## config.mk

```make
export PLATFORM = ihp-sg13g2
export DESIGN_NAME = gcd_fold_engine
export DESIGN_NICKNAME = d
export VERILOG_FILES = /design/src/rtl/gcd_pkg.sv /design/src/rtl/ssd_hex.sv /design/src/rtl/gcd_fold_engine.sv
export SDC_FILE = /design/constraint.sdc
export NUM_CORES = 1
export LEC_CHECK = 0
export ABC_AREA = 1
export BUFFER_PORTS_ARGS = -buffer_cell sg13g2_buf_4
export CAP_MARGIN = 20
export CORE_MARGIN = 20
export CORE_UTILIZATION = 55
export CTS_CLUSTER_DIAMETER = 30
export CTS_CLUSTER_SIZE = 8
export DETAILED_ROUTE_END_ITERATION = 6
export PLACE_DENSITY = 0.77
export SLEW_MARGIN = 30
export SYNTH_ARGS = -nofsm -noshare
export SYNTH_HDL_FRONTEND = slang
export SYNTH_HIERARCHICAL = 1
export SYNTH_SLANG_ARGS = --single-unit
```

## constraint.sdc

```tcl
create_clock -name clk -period 2.1 [get_ports clk]
set_clock_uncertainty 0.2 [all_clocks]
set_input_delay 0.105 -clock clk [delete_from_list [all_inputs] [get_ports clk]]
set_output_delay 0.105 -clock clk [all_outputs]
set_load 0.02 [all_outputs]
```

## src/rtl/gcd_pkg.sv

```systemverilog
`default_nettype none
// +--------------------------------------------------------------------+
// | gcd_pkg : FSM state encoding and seven-segment status glyphs        |
// | rev 1.0                                                             |
// +--------------------------------------------------------------------+
package gcd_pkg;

  typedef enum logic [2:0] {
    ST_IDLE    = 3'd0,
    ST_HOLD    = 3'd1,
    ST_NEXT    = 3'd2,
    ST_COMPUTE = 3'd3,
    ST_DONE    = 3'd4
  } state_e;

  localparam logic [6:0] C_GLYPH_IDLE = 7'b1000000;
  localparam logic [6:0] C_GLYPH_HOLD = 7'b1011100;
  localparam logic [6:0] C_GLYPH_NEXT = 7'b1010100;
  localparam logic [6:0] C_GLYPH_BUSY = 7'b0111111;
  localparam logic [6:0] C_GLYPH_ERR  = 7'b1111001;

endpackage
`default_nettype wire

```

## src/rtl/ssd_hex.sv

```systemverilog
`default_nettype none
// +--------------------------------------------------------------------+
// | ssd_hex : 4-bit hex digit to active-low gfedcba segment pattern     |
// | rev 1.0                                                             |
// +--------------------------------------------------------------------+
module ssd_hex (
  input  logic [3:0] hex,
  output logic [6:0] seg
);

  always_comb begin
    case (hex)
      4'h0: seg = 7'b1000000;
      4'h1: seg = 7'b1111001;
      4'h2: seg = 7'b0100100;
      4'h3: seg = 7'b0110000;
      4'h4: seg = 7'b0011001;
      4'h5: seg = 7'b0010010;
      4'h6: seg = 7'b0000010;
      4'h7: seg = 7'b1111000;
      4'h8: seg = 7'b0000000;
      4'h9: seg = 7'b0010000;
      4'hA: seg = 7'b0001000;
      4'hB: seg = 7'b0000011;
      4'hC: seg = 7'b1000110;
      4'hD: seg = 7'b0100001;
      4'hE: seg = 7'b0000110;
      default: seg = 7'b0001110;
    endcase
  end

endmodule
`default_nettype wire

```

## src/rtl/gcd_fold_engine.sv

```systemverilog
`default_nettype none
// +--------------------------------------------------------------------+
// | gcd_fold_engine : captures N_OPS operands, folds them through a     |
// | subtractive GCD one step per cycle. rev 1.0                         |
// +--------------------------------------------------------------------+
module gcd_fold_engine
  import gcd_pkg::*;
#(
  parameter int W     = 8,
  parameter int N_OPS = 3
) (
  input  logic         clk,
  input  logic         rst,
  input  logic         num_okey,
  input  logic [W-1:0] number,
  output logic [W-1:0] result,
  output logic         done,
  output logic         busy,
  output logic         zero_err,
  output logic [6:0]   ssd
);

  localparam int KW = $clog2(N_OPS + 1);

  state_e         state_q, state_d;
  logic [KW-1:0]  k_q, k_d;
  logic [KW-1:0]  j_q, j_d;
  logic [W-1:0]   a_q, a_d;
  logic [W-1:0]   b_q, b_d;
  logic [W-1:0]   result_q, result_d;
  logic [W-1:0]   op_q [N_OPS];
  logic [W-1:0]   op_d [N_OPS];

  logic [KW-1:0]  k_inc;
  logic [W-1:0]   op_at_j;
  logic           pair_hit;
  logic [W-1:0]   pair_val;
  logic [3:0]     nibble;
  logic [6:0]     hex_seg;

  always_ff @(posedge clk) begin
    if (rst) begin
      state_q  <= ST_IDLE;
      k_q      <= '0;
      j_q      <= '0;
      a_q      <= '0;
      b_q      <= '0;
      result_q <= '0;
      op_q     <= '{default: '0};
    end else begin
      state_q  <= state_d;
      k_q      <= k_d;
      j_q      <= j_d;
      a_q      <= a_d;
      b_q      <= b_d;
      result_q <= result_d;
      op_q     <= op_d;
    end
  end

  // A zero on either side, or equal operands, settles the pair in one cycle.
  always_comb begin
    k_inc    = k_q + KW'(1);
    pair_hit = (a_q == b_q) || (b_q == '0) || (a_q == '0);
    pair_val = ((a_q == '0) && (b_q != '0)) ? b_q : a_q;
    op_at_j  = '0;
    for (int i = 0; i < N_OPS; i++) begin
      if (j_q == KW'(i)) op_at_j = op_q[i];
    end
  end

  always_comb begin
    state_d  = state_q;
    k_d      = k_q;
    j_d      = j_q;
    a_d      = a_q;
    b_d      = b_q;
    result_d = result_q;
    op_d     = op_q;
    case (state_q)
      ST_IDLE, ST_DONE: begin
        if (num_okey) begin
          state_d = ST_HOLD;
          k_d     = '0;
        end
      end
      ST_HOLD: begin
        if (num_okey) begin
          for (int i = 0; i < N_OPS; i++) begin
            if (k_q == KW'(i)) op_d[i] = number;
          end
        end else begin
          k_d = k_inc;
          if (k_inc == KW'(N_OPS)) begin
            state_d = ST_COMPUTE;
            a_d     = op_q[0];
            b_d     = op_q[1];
            j_d     = KW'(2);
          end else begin
            state_d = ST_NEXT;
          end
        end
      end
      ST_NEXT: begin
        if (num_okey) state_d = ST_HOLD;
      end
      ST_COMPUTE: begin
        if (pair_hit) begin
          if (j_q < KW'(N_OPS)) begin
            a_d = pair_val;
            b_d = op_at_j;
            j_d = j_q + KW'(1);
          end else begin
            result_d = pair_val;
            state_d  = ST_DONE;
          end
        end else if (a_q > b_q) begin
          a_d = a_q - b_q;
        end else begin
          b_d = b_q - a_q;
        end
      end
      default: state_d = ST_IDLE;
    endcase
  end

  if (W >= 4) begin : g_nibble_wide
    assign nibble = result_q[3:0];
  end else begin : g_nibble_narrow
    assign nibble = {{(4 - W){1'b0}}, result_q};
  end

  ssd_hex u_ssd_hex (
    .hex (nibble),
    .seg (hex_seg)
  );

  always_comb begin
    result   = result_q;
    busy     = (state_q == ST_COMPUTE);
    done     = (state_q == ST_DONE);
    zero_err = done && (result_q == '0);
    case (state_q)
      ST_HOLD:    ssd = C_GLYPH_HOLD;
      ST_NEXT:    ssd = C_GLYPH_NEXT;
      ST_COMPUTE: ssd = C_GLYPH_BUSY;
      ST_DONE:    ssd = zero_err ? C_GLYPH_ERR : hex_seg;
      default:    ssd = C_GLYPH_IDLE;
    endcase
  end

endmodule
`default_nettype wire

```

==> results of run 1 <==
[power groups by stage]
stage                     clock network, W  logic [W]  registers, W
after CTS                         0.000396   0.000219       0.00145
after global placement                   0   0.000204       0.00147
after global routing              0.000431   0.000247       0.00145
after floorplan                          0   0.000146       0.00147
after detailed placement                 0   0.000206       0.00147
final                             0.000386   0.000223       0.00145
[tightest hold or removal path, stage by stage (launching register included)]
cell,delay (ns)
dfrbpq_1,0.19
inv_1,0.03
a21oi_1,0.05
[registers in the layout, indices dropped and copies added, names as in the netlist]
name and count:
a_q 8, j_q 2, b_q 8, result 8
op_q 24, state_q 3, k_q 2
[stage by stage]
stage | hold slack, ns | area, um2
global placement | 0.07193 | 7735
CTS | 0.1009 | 8034
floorplan | 0.04429 | 7327
detailed placement | 0.07076 | 7735
global route | 0.1246 | 8034
finish | 0.09824 | 8034
[placed cells by master (no fill, tap or decap), drive strengths merged, types with 11 or more instances in the layout]
master   n
nand2   98
nor2    92
inv     87
a21oi   66
buf     61
dfrbpq  55
tiehi   55
o21ai   54
nand3   20
a22oi   12
xnor2   11
nor3    11
[final cells by class]
class | instances | area share
clock buffer | 9 | 0.01626
clock inverter | 1 | 0.0006775
inverter | 86 | 0.06594
multi-input combinational | 396 | 0.4393
sequential | 55 | 0.3354
tie | 55 | 0.04968
timing repair buffer | 62 | 0.09282
[cell families (layout without fill, tap and decap cells)]
logic type / count (synthesis) / after routing / synth area share
compound gates: 141 / 141 / 0.1936
xor+xnor: 11 / 11 / 0.02303
buf+inv: 104 / 158 / 0.1015
flops: 55 / 55 / 0.3886
other cells: 1 / 55 / 0.001047
simple gates: 244 / 244 / 0.2923
[final timing paths]
kind / to / slack (ns) / depth (start not counted)
worst max-delay path: b_q[4] / 0.17 / 14
worst min-delay path: op_q[11] / 0.1 / 2
worst max register to register: b_q[4] / 0.17 / 14
worst min register to register: op_q[11] / 0.1 / 2
[routing by layer]
metal,up-vias,track usage,share of wire
Metal5,-,0,0
Metal2,1702,0.2058,0.52
Metal3,100,0.1328,0.44
Metal1,2007,-,-
Metal4,0,0.0009792,0.037
==> flow_summary.toml, run 1 <==
[outcome]
status = "finished clean"

[power_and_ir_drop]
pwr-share-comb = 0.108
p_seq_frac = 0.705
peakVddDrop_mv = 2.968
power.total_w = 0.002062
cellInternalPower_w = 0.001684
switchingPower_w = 0.0003773
netSwitchingFraction = 0.1830
power_leakage_nw = 264.6
cellPowerDensity_nw_per_um2 = 256.6
p_clk_frac = 0.187

[global_routing]
antenna_found_initial = 0
grt.total_usage = 0.08280
grt_pass1_wl_um = 22570
grt_pass1_vias = 3776
gr-total-overflow = 0
grt_max_degree = 9

[logic_synthesis]
synthFlopType = "dfrbpq_1"
post-synth-top-count-cell = "nand2_1"
synth_top_area_frac = 0.3886
synth_largest_area_cell = "dfrbpq_1"
syn_inst = 556
synthTopCellsByCount = "86 x nand2_1, 70 x nor2_1, 68 x inv_1"
synthDistinctLibCells = 30
ys_seq_elements = 55
yosys_warnings = 4
synth_area_per_cell_um2 = 12.47
ys_seq_area_frac = 0.3886
ys_top_cells_by_area = "dfrbpq_1 39%, nand2_1 9.0%, a21oi_1 8.6%, nor2_1 7.3%, o21ai_1 7.1%"
synth_area_um2 = 6935

[finish]
layoutNonFillerInstCount = 664
antenna_cells = 0
num-nets-final = 676
drive_above_1_share = 0.1401
regArea_um2 = 2694
fillerInstances = 669
syn_to_final_growth_pct = 15.86
multiInputGateArea_um2 = 3529
fin_util = 0.6787

[routing]
routed_via_density = 5.736
drcViolationCount = 0
wl_metal4_um = 516
drt-wirelength-per-cell_um = 21.14
drt_iter0_drc = 183
drt-metal2-wl_um = 7292
antenna_left = 0
dr_wl_metal3_um = 6229
dr_total_vias = 3809
wirelength_um = 14040
first_pass_iters = 4

[timing]
period_minus_slack_ns = 1.928
slew_violations = 0
worstMarginPinSlew_ns = 0.3366
fmax_ghz = 0.5186
timing.setup.tns_ns = 0
rsz0062_at_grt = "false"
slew_headroom = 0.8657
setup_viol = 0
drv_fanout = 0
finalCritPeriodShare = 0.9183
hold_viol_final = 0
setup_slack_ns = 0.1716

[floorplan]
num_rows = 28
n_tap_cell = 0
die_area_um2 = 23190
start_util = 0.5858
die_y_um = 152.3
die_w_um = 152.3
ioPinCount = 29
core_um2 = 11840

[place]
dp_cells = 644
dpl.hpwl_um = 11390
numPortBuffers = 28
place_congestion = 0.5174
post-place-ws_ns = 0.2254

[hold_path]
hp-start = "op_q[11]"
min_path_type = "flip-flop to flip-flop"

[clock_network]
cts_tree = "built"
cts_resized = 0
clockRootBuffer = "buf_4"
post-cts-setup-buffer-count = 0
htreeDepth = 3
hold_buffers = 10
clock_sinks = 55
clkLatencyLatePin_ns = 0.24
cts_buffer_depth = 2
worst_setup_hold_path_clk_slew_ns = 0.06
cts_inserted_buffers = 9

[critical_path]
crit_path_frequent_cell = "nor2_1"
cpLargestDelayFamily = "simple AND/OR/NAND/NOR gates"
r2r-start = "b_q[1]"
crit_arrival_ns = 1.85
cp-start-kind = "flip-flop"
crit_path_end_kind = "flip-flop"
cp-startpoint = "b_q[1]"
crit_required_ns = 2.02
path_class = "flip-flop to flip-flop"
cpPeakStageDelay_ns = 0.25
path_buf_inv = 1
slowest_stage = "dfrbpq_1"
crit_chain = "nor2_1 -> nor2_1 -> nand2_1 -> nor2_1 -> nand2_2 -> nand2_2 -> nand2_2 -> nor2_2 -> nor2b_2 -> nand2_2 -> buf_1 -> nor2_1 -> a21oi_1 -> nor2_1"
cp_max_fo = 8

[job]
max_cap_viol_count = 0
No activity file was read; power rests on OpenSTA's default activity.
==> run 2, diff against run 1 <==
--- a/config.mk
+++ b/config.mk
@@ -9,11 +9,12 @@
 export BUFFER_PORTS_ARGS = -buffer_cell sg13g2_buf_4
 export CAP_MARGIN = 20
 export CORE_MARGIN = 20
-export CORE_UTILIZATION = 55
+export CORE_UTILIZATION = 48
 export CTS_CLUSTER_DIAMETER = 30
 export CTS_CLUSTER_SIZE = 8
 export DETAILED_ROUTE_END_ITERATION = 6
-export PLACE_DENSITY = 0.77
+export PLACE_DENSITY = 0.72
+export REMOVE_ABC_BUFFERS = 1
 export SLEW_MARGIN = 30
 export SYNTH_ARGS = -nofsm -noshare
 export SYNTH_HDL_FRONTEND = slang
==> constraint.sdc (replaced) <==
create_clock -name clk -period 1.64 [get_ports clk]
set_clock_uncertainty 0.2 [all_clocks]
set_input_delay 0.082 -clock clk [delete_from_list [all_inputs] [get_ports clk]]
set_output_delay 0.082 -clock clk [all_outputs]
set_load 0.02 [all_outputs]
==> run 2 against run 1 <==
  * The run now ends with setup timing unresolved
  * Die area rose by 11%
  * Setup slack got worse by 0.21 ns
  * Cell area rose by 9.8%
  * Critical path type unchanged
  * Global-route usage fell by 0.58 points
  * Sequential power rose by 28%
  * Routed wire length rose by 6.9%
==> flow_summary.toml, run 2 (synthesized netlist as in run 1, its figures left out) <==
[floorplan]
die_y_um = 160.2
die_area_um2 = 25660
start_util = 0.4932
n_tap_cell = 0
die_w_um = 160.2
ioPinCount = 29
num_rows = 31
core_um2 = 14060

[critical_path]
crit_path_end_kind = "flip-flop"
cp-start-kind = "flip-flop"
path_class = "flip-flop to flip-flop"
crit_chain = "inv_1 -> buf_1 -> nand4_1 -> nor2_2 -> nor2_2 -> nand2_2 -> nand2_2 -> nor2_2 -> nor2b_2 -> buf_2 -> nand2_2 -> buf_8 -> inv_8 -> o21ai_1 -> nor2_1"
crit_required_ns = 1.57
cpPeakStageDelay_ns = 0.20
slowest_stage = "dfrbpq_2"
cp_max_fo = 8
crit_arrival_ns = 1.60

[power_and_ir_drop]
peakVddDrop_mv = 12.47
cellPowerDensity_nw_per_um2 = 303.8
pwr-share-comb = 0.122
power_leakage_nw = 369.4
p_seq_frac = 0.696
p_clk_frac = 0.182
switchingPower_w = 0.0004962
netSwitchingFraction = 0.1852
cellInternalPower_w = 0.002183

[routing]
wl_metal4_um = 627
wirelength_um = 15010
first_pass_iters = 4
drt-wirelength-per-cell_um = 20.36
dr_wl_metal3_um = 6504
drcViolationCount = 0
antenna_left = 0
drt_iter0_drc = 208
drt-metal2-wl_um = 7857
dr_total_vias = 4098
routed_via_density = 5.560

[place]
placed_cell_area_um2 = 8159
dpl.hpwl_um = 12200
numPortBuffers = 28
place_congestion = 0.4764
post-place-ws_ns = -0.05460

[finish]
top_register = "op_q"
antenna_cells = 0
syn_to_final_growth_pct = 27.18
drive_above_1_share = 0.2144
final_cell_mix = "81 x buf_1, 77 x nand2_1, 65 x a21oi_1"
num-nets-final = 749
fillerInstances = 791
final_common_cell = "buf_1"
final_cell_area_um2 = 8820
fin_util = 0.6272
largest_reg_flops = 24

[global_routing]
grt.metal2_usage = 0.1906
gr-total-overflow = 0
grt_busiest_layer = "Metal2"
grt.total_usage = 0.07703
use_metal4 = 0.003882
antenna_found_initial = 0
use_metal3 = 0.1222
grt_pass1_wl_um = 23240
grt_max_degree = 9
grt_pass1_vias = 3928

[clock_network]
cts_tree = "built"
clkLatencyLatePin_ns = 0.24
clockRootBuffer = "buf_4"
htreeDepth = 3
cts_buffer_depth = 2
clock_sinks = 55
worst_setup_hold_path_clk_slew_ns = 0.05
cts_inserted_buffers = 9

[timing]
drv_fanout = 0
finalCritPeriodShare = 1.022
fmax_ghz = 0.5963
worstMarginPinSlew_ns = 0.2430
hold_viol_final = 0
setup_slack_ns = -0.03688
slew_headroom = 0.9031
period_minus_slack_ns = 1.677
setup_viol = 10
slew_violations = 0
rsz0062_at_grt = "true"

[outcome]
violations = "setup timing"
status = "finished with violations"

[hold_path]
min_path_type = "flip-flop to flip-flop"

[job]
max_cap_viol_count = 0
run 2: cell count changes in the layout (fill, tap and decap cells not counted), moves of 5 or more:
cell,previous run,this run
buf_1,23,81
buf_2,1,12
dfrbpq_1,55,37
dfrbpq_2,0,18
inv_1,69,64
nand2_1,86,77
nand2_2,12,21
nor2_1,70,58
nor2_2,22,34
run 2: path summary, 6_finish.rpt:
check / start / slack, ns / endpoint / cells after the start
hold reg to reg: op_q[2] / 0.1 / op_q[2] / 2
setup reg to reg: b_q[0] / -0.04 / a_q[6] / 15
hold / removal: op_q[2] / 0.1 / op_q[2] / 2
setup / recovery: b_q[0] / -0.04 / a_q[6] / 15
run 2: area by class of cell:
class | count | area [um2] | share of cell area
Clock buffer | 9 | 130.6 | 0.01481
Clock inverter | 1 | 5.443 | 0.0006172
Inverter | 86 | 549.8 | 0.06233
Multi-Input combinational cell | 396 | 3647 | 0.4135
Sequential cell | 55 | 2727 | 0.3092
Tie cell | 55 | 399.2 | 0.04526
Timing Repair Buffer | 135 | 1361 | 0.1543
run 2: critical path: cells and delay by family, from the launching register on:
family | cells | cell delay, ns
AND/OR/NAND/NOR | 9 | 0.70
buffers and inverters | 5 | 0.36
flip-flops | 1 | 0.20
AO/OA/AOI/OAI | 1 | 0.09
run 2: metrics by stage:
step	total power, W	setup TNS [ns]	hold WS (ns)	instances
4_1_cts	0.002679	0	0.09982	720
3_5_place_dp	0.002174	-0.1381	0.05071	699
5_1_grt	0.002778	-1.945	0.1115	737
2_1_floorplan	0.002062	-0.3119	-0.06528	592
6_report	0.002679	-0.1950	0.09616	737
3_3_place_gp	0.002166	-0.08309	0.05212	699
run 2: what timing repair did:
item | CTS | global route
resized for setup | 16 | 49
endpoints found under the setup margin | 18 | 33
pin swaps | 1 | 15
setup buffers | 1 | 18
endpoints found under the hold margin | 34 | 0
hold buffers | 10 | 0
run 2: metal layers:
metal / vias up / share of wire
Metal5: - / 0.0011
Metal4: 4 / 0.042
Metal3: 114 / 0.43
Metal1: 2148 / -
Metal2: 1832 / 0.52
run 2: power groups by stage:
stage          Clock [W]  Combinational [W]  Sequential (W)
6_report        0.000488           0.000327         0.00186
5_1_grt         0.000556           0.000359         0.00186
4_1_cts         0.000512           0.000306         0.00186
3_5_place_dp           0           0.000286         0.00189
3_3_place_gp           0           0.000280         0.00189
2_1_floorplan          0           0.000179         0.00188
==> run 3, diff against run 2 <==
--- a/config.mk
+++ b/config.mk
@@ -18,5 +18,4 @@
 export SLEW_MARGIN = 30
 export SYNTH_ARGS = -nofsm -noshare
 export SYNTH_HDL_FRONTEND = slang
-export SYNTH_HIERARCHICAL = 1
 export SYNTH_SLANG_ARGS = --single-unit
==> run 3 against run 2 <==
  * Combinational power increased by 47%
  * The flow finishes with violations (fanout limit, setup timing)
  * Critical endpoint is now u_ssd_hex.seg[0]
  * Largest cell class unchanged
  * Critical path depth stayed put
  * Setup slack worse by 0.12 ns
  * Worst hold slack lost 0.00062 ns
==> flow_summary.toml, run 3 <==
[logic_synthesis]
ys_top_cells_by_area = "dfrbpq_1 42%, a21oi_1 9.4%, o21ai_1 8.3%, nand2_1 7.1%, inv_1 5.4%"
syn_inst = 544
synthDistinctLibCells = 29
yosys_warnings = 1
synth_largest_area_cell = "dfrbpq_1"
synth_top_area_frac = 0.4233
synth_area_per_cell_um2 = 13.19
synthTopCellsByCount = "74 x a21oi_1, 71 x inv_1, 70 x nand2_1"
synthFlopType = "dfrbpq_1"
ys_seq_area_frac = 0.4233
ys_seq_elements = 62
synth_area_um2 = 7176
post-synth-top-count-cell = "a21oi_1"

[floorplan]
die_y_um = 162.3
die_area_um2 = 26330
num_rows = 31
core_um2 = 14290
start_util = 0.5023
ioPinCount = 29
die_w_um = 162.3
n_tap_cell = 0

[timing]
rsz0062_at_grt = "true"
period_minus_slack_ns = 1.793
finalCritPeriodShare = 1.093
fmax_ghz = 0.5578
slew_violations = 0
slew_headroom = 0.8904
setup_viol = 27
setup_slack_ns = -0.1526
hold_viol_final = 0
worstMarginPinSlew_ns = 0.2747
drv_fanout = 1

[routing]
dr_wl_metal3_um = 6995
antenna_left = 0
drt-wirelength-per-cell_um = 21.30
first_pass_iters = 5
drt_iter0_drc = 293
routed_via_density = 5.617
dr_total_vias = 4398
wl_metal4_um = 1010
drt-metal2-wl_um = 8605
wirelength_um = 16680
drcViolationCount = 0

[finish]
final_cell_mix = "121 x buf_1, 70 x a21oi_1, 66 x inv_1, 66 x o21ai_1, 62 x tiehi"
top_register = "op_q"
largest_reg_flops = 24
fillerInstances = 732
drive_above_1_share = 0.2018
num-nets-final = 794
antenna_cells = 0
final_common_cell = "buf_1"
syn_to_final_growth_pct = 35.32
final_cell_area_um2 = 9711

[clock_network]
cts_tree = "built"
clkLatencyLatePin_ns = 0.34
clockRootBuffer = "buf_4"
worst_setup_hold_path_clk_slew_ns = 0.03
cts_inserted_buffers = 17
cts_buffer_depth = 2
clock_sinks = 62
htreeDepth = 4

[global_routing]
grt.total_usage = 0.08620
grt_max_degree = 17
grt_pass1_vias = 4281
grt_pass1_wl_um = 25920
antenna_found_initial = 0
gr-total-overflow = 0

[outcome]
violations = "fanout limit, setup timing"
status = "finished with violations"

[critical_path]
cp-start-kind = "flip-flop"
r2r_end = "u_ssd_hex.seg[0]"
path_class = "flip-flop to flip-flop"
crit_path_end_kind = "flip-flop"
reg2reg_depth = 15
crit_arrival_ns = 1.81
r2r-start = "a_q[7]"
crit_required_ns = 1.66
cp_max_fo = 6
reg2reg_slack_ns = -0.15

[place]
post-place-ws_ns = -0.1451
numPortBuffers = 28
placed_cell_area_um2 = 8606
dpl.hpwl_um = 12580
place_congestion = 0.4739

[job]
max_cap_viol_count = 0

[power_and_ir_drop]
cellPowerDensity_nw_per_um2 = 389.8
power_leakage_nw = 344.3
peakVddDrop_mv = 7.533

[hold_path]
min_path_type = "flip-flop to flip-flop"
holdPathStages = 2
hold_path_end = "op_q[2]"
hp-start = "op_q[2]"
[run 3: changes by cell type after synthesis, sizes merged, moves of 3 or more]
cell / delta
nor2: -28
nand2: -15
o21ai: +12
a21oi: +10
inv: -9
nand2b: +8
dfrbpq: +7
buf: +5
nor2b: -5
nand3: +4
and2: -3
[run 3: timing repair]
action                     4_1_cts  5_1_grt
setup endpoints to repair       33       51
pin swaps                       15       31
hold endpoints to repair        43        0
hold buffers                    12        0
cloned                           0        0
gates resized for setup         35       31
setup buffers                   22       21
[run 3: final cells by class]
cell class              count  area, um2  area share
multi-input cells         381       3593      0.3700
flip-flops and latches     62       3061      0.3152
repair buffers            182       1755      0.1807
tie cells                  62      450.0     0.04634
inverters                  77      450.0     0.04634
clock buffers              17      391.9     0.04036
clock inverters             2      10.89    0.001121
[run 3: worst max-delay path by stage]
| stage | startpoint | end | slack, ns | depth (start not counted) |
|---|---|---|---|---|
| global route | a_q[7] | u_ssd_hex.seg[6] | -0.26 | 12 |
| finish | a_q[7] | u_ssd_hex.seg[0] | -0.15 | 15 |
| global placement | a_q[6] | b_q[0] | -0.09 | 15 |
| detailed placement | a_q[6] | u_ssd_hex.seg[1] | -0.15 | 16 |
| CTS | a_q[5] | b_q[0] | -0.05 | 15 |
| floorplan | state_q[0] | a_q[2] | -0.47 | 11 |
[run 3: kinds of logic after synthesis]
logic type / share of synthesized area
other: 0.001011
XOR/XNOR: 0.02630
AO/OA/AOI/OAI: 0.2171
buffers and inverters: 0.09533
AND/OR/NAND/NOR: 0.2369
flip-flops: 0.4233
[run 3: per-layer routing]
| metal | up-vias | global-route usage | share of wire |
|---|---|---|---|
| Metal1 | 2264 | - | - |
| Metal2 | 1950 | 0.2211 | 0.52 |
| Metal3 | 174 | 0.1314 | 0.42 |
| Metal4 | 10 | 0.003665 | 0.061 |
| Metal5 | - | 0 | 0.0041 |
[run 3: report_power, final]
part | internal (W) | total, W | switching [W]
clock | 0.000738 | 0.00119 | 0.000447
sequential | 0.00210 | 0.00212 | 0.0000191
combinational | 0.000201 | 0.000481 | 0.000280
total | 0.00304 | 0.00378 | 0.000746
[run 3: stage by stage]
stage	hold slack [ns]	instances	setup TNS (ns)	util	total power, W
floorplan	-0.06528	582	-10.99	-	0.002382
global placement	0.07894	711	-1.026	0.6024	0.002528
detailed placement	0.08275	711	-1.786	0.6024	0.002540
CTS	0.09812	762	-0.3506	0.6615	0.003768
global route	0.09531	783	-5.639	0.6797	0.003923
finish	0.09554	783	-2.521	0.6797	0.003785
[run 3: worst max-delay path, stage by stage, from the launching register on]
cell      delay, ns
dfrbpq_2       0.20
inv_1          0.05
nand4_1        0.16
nor2_2         0.13
nor2_1         0.07
nand2_2        0.07
buf_1          0.09
nand2_2        0.09
buf_2          0.10
nand2_2        0.03
nand2_2        0.08
nor2_2         0.12
nand2_2        0.10
nand2_1        0.07
nand2_2        0.06
nand2_2        0.03
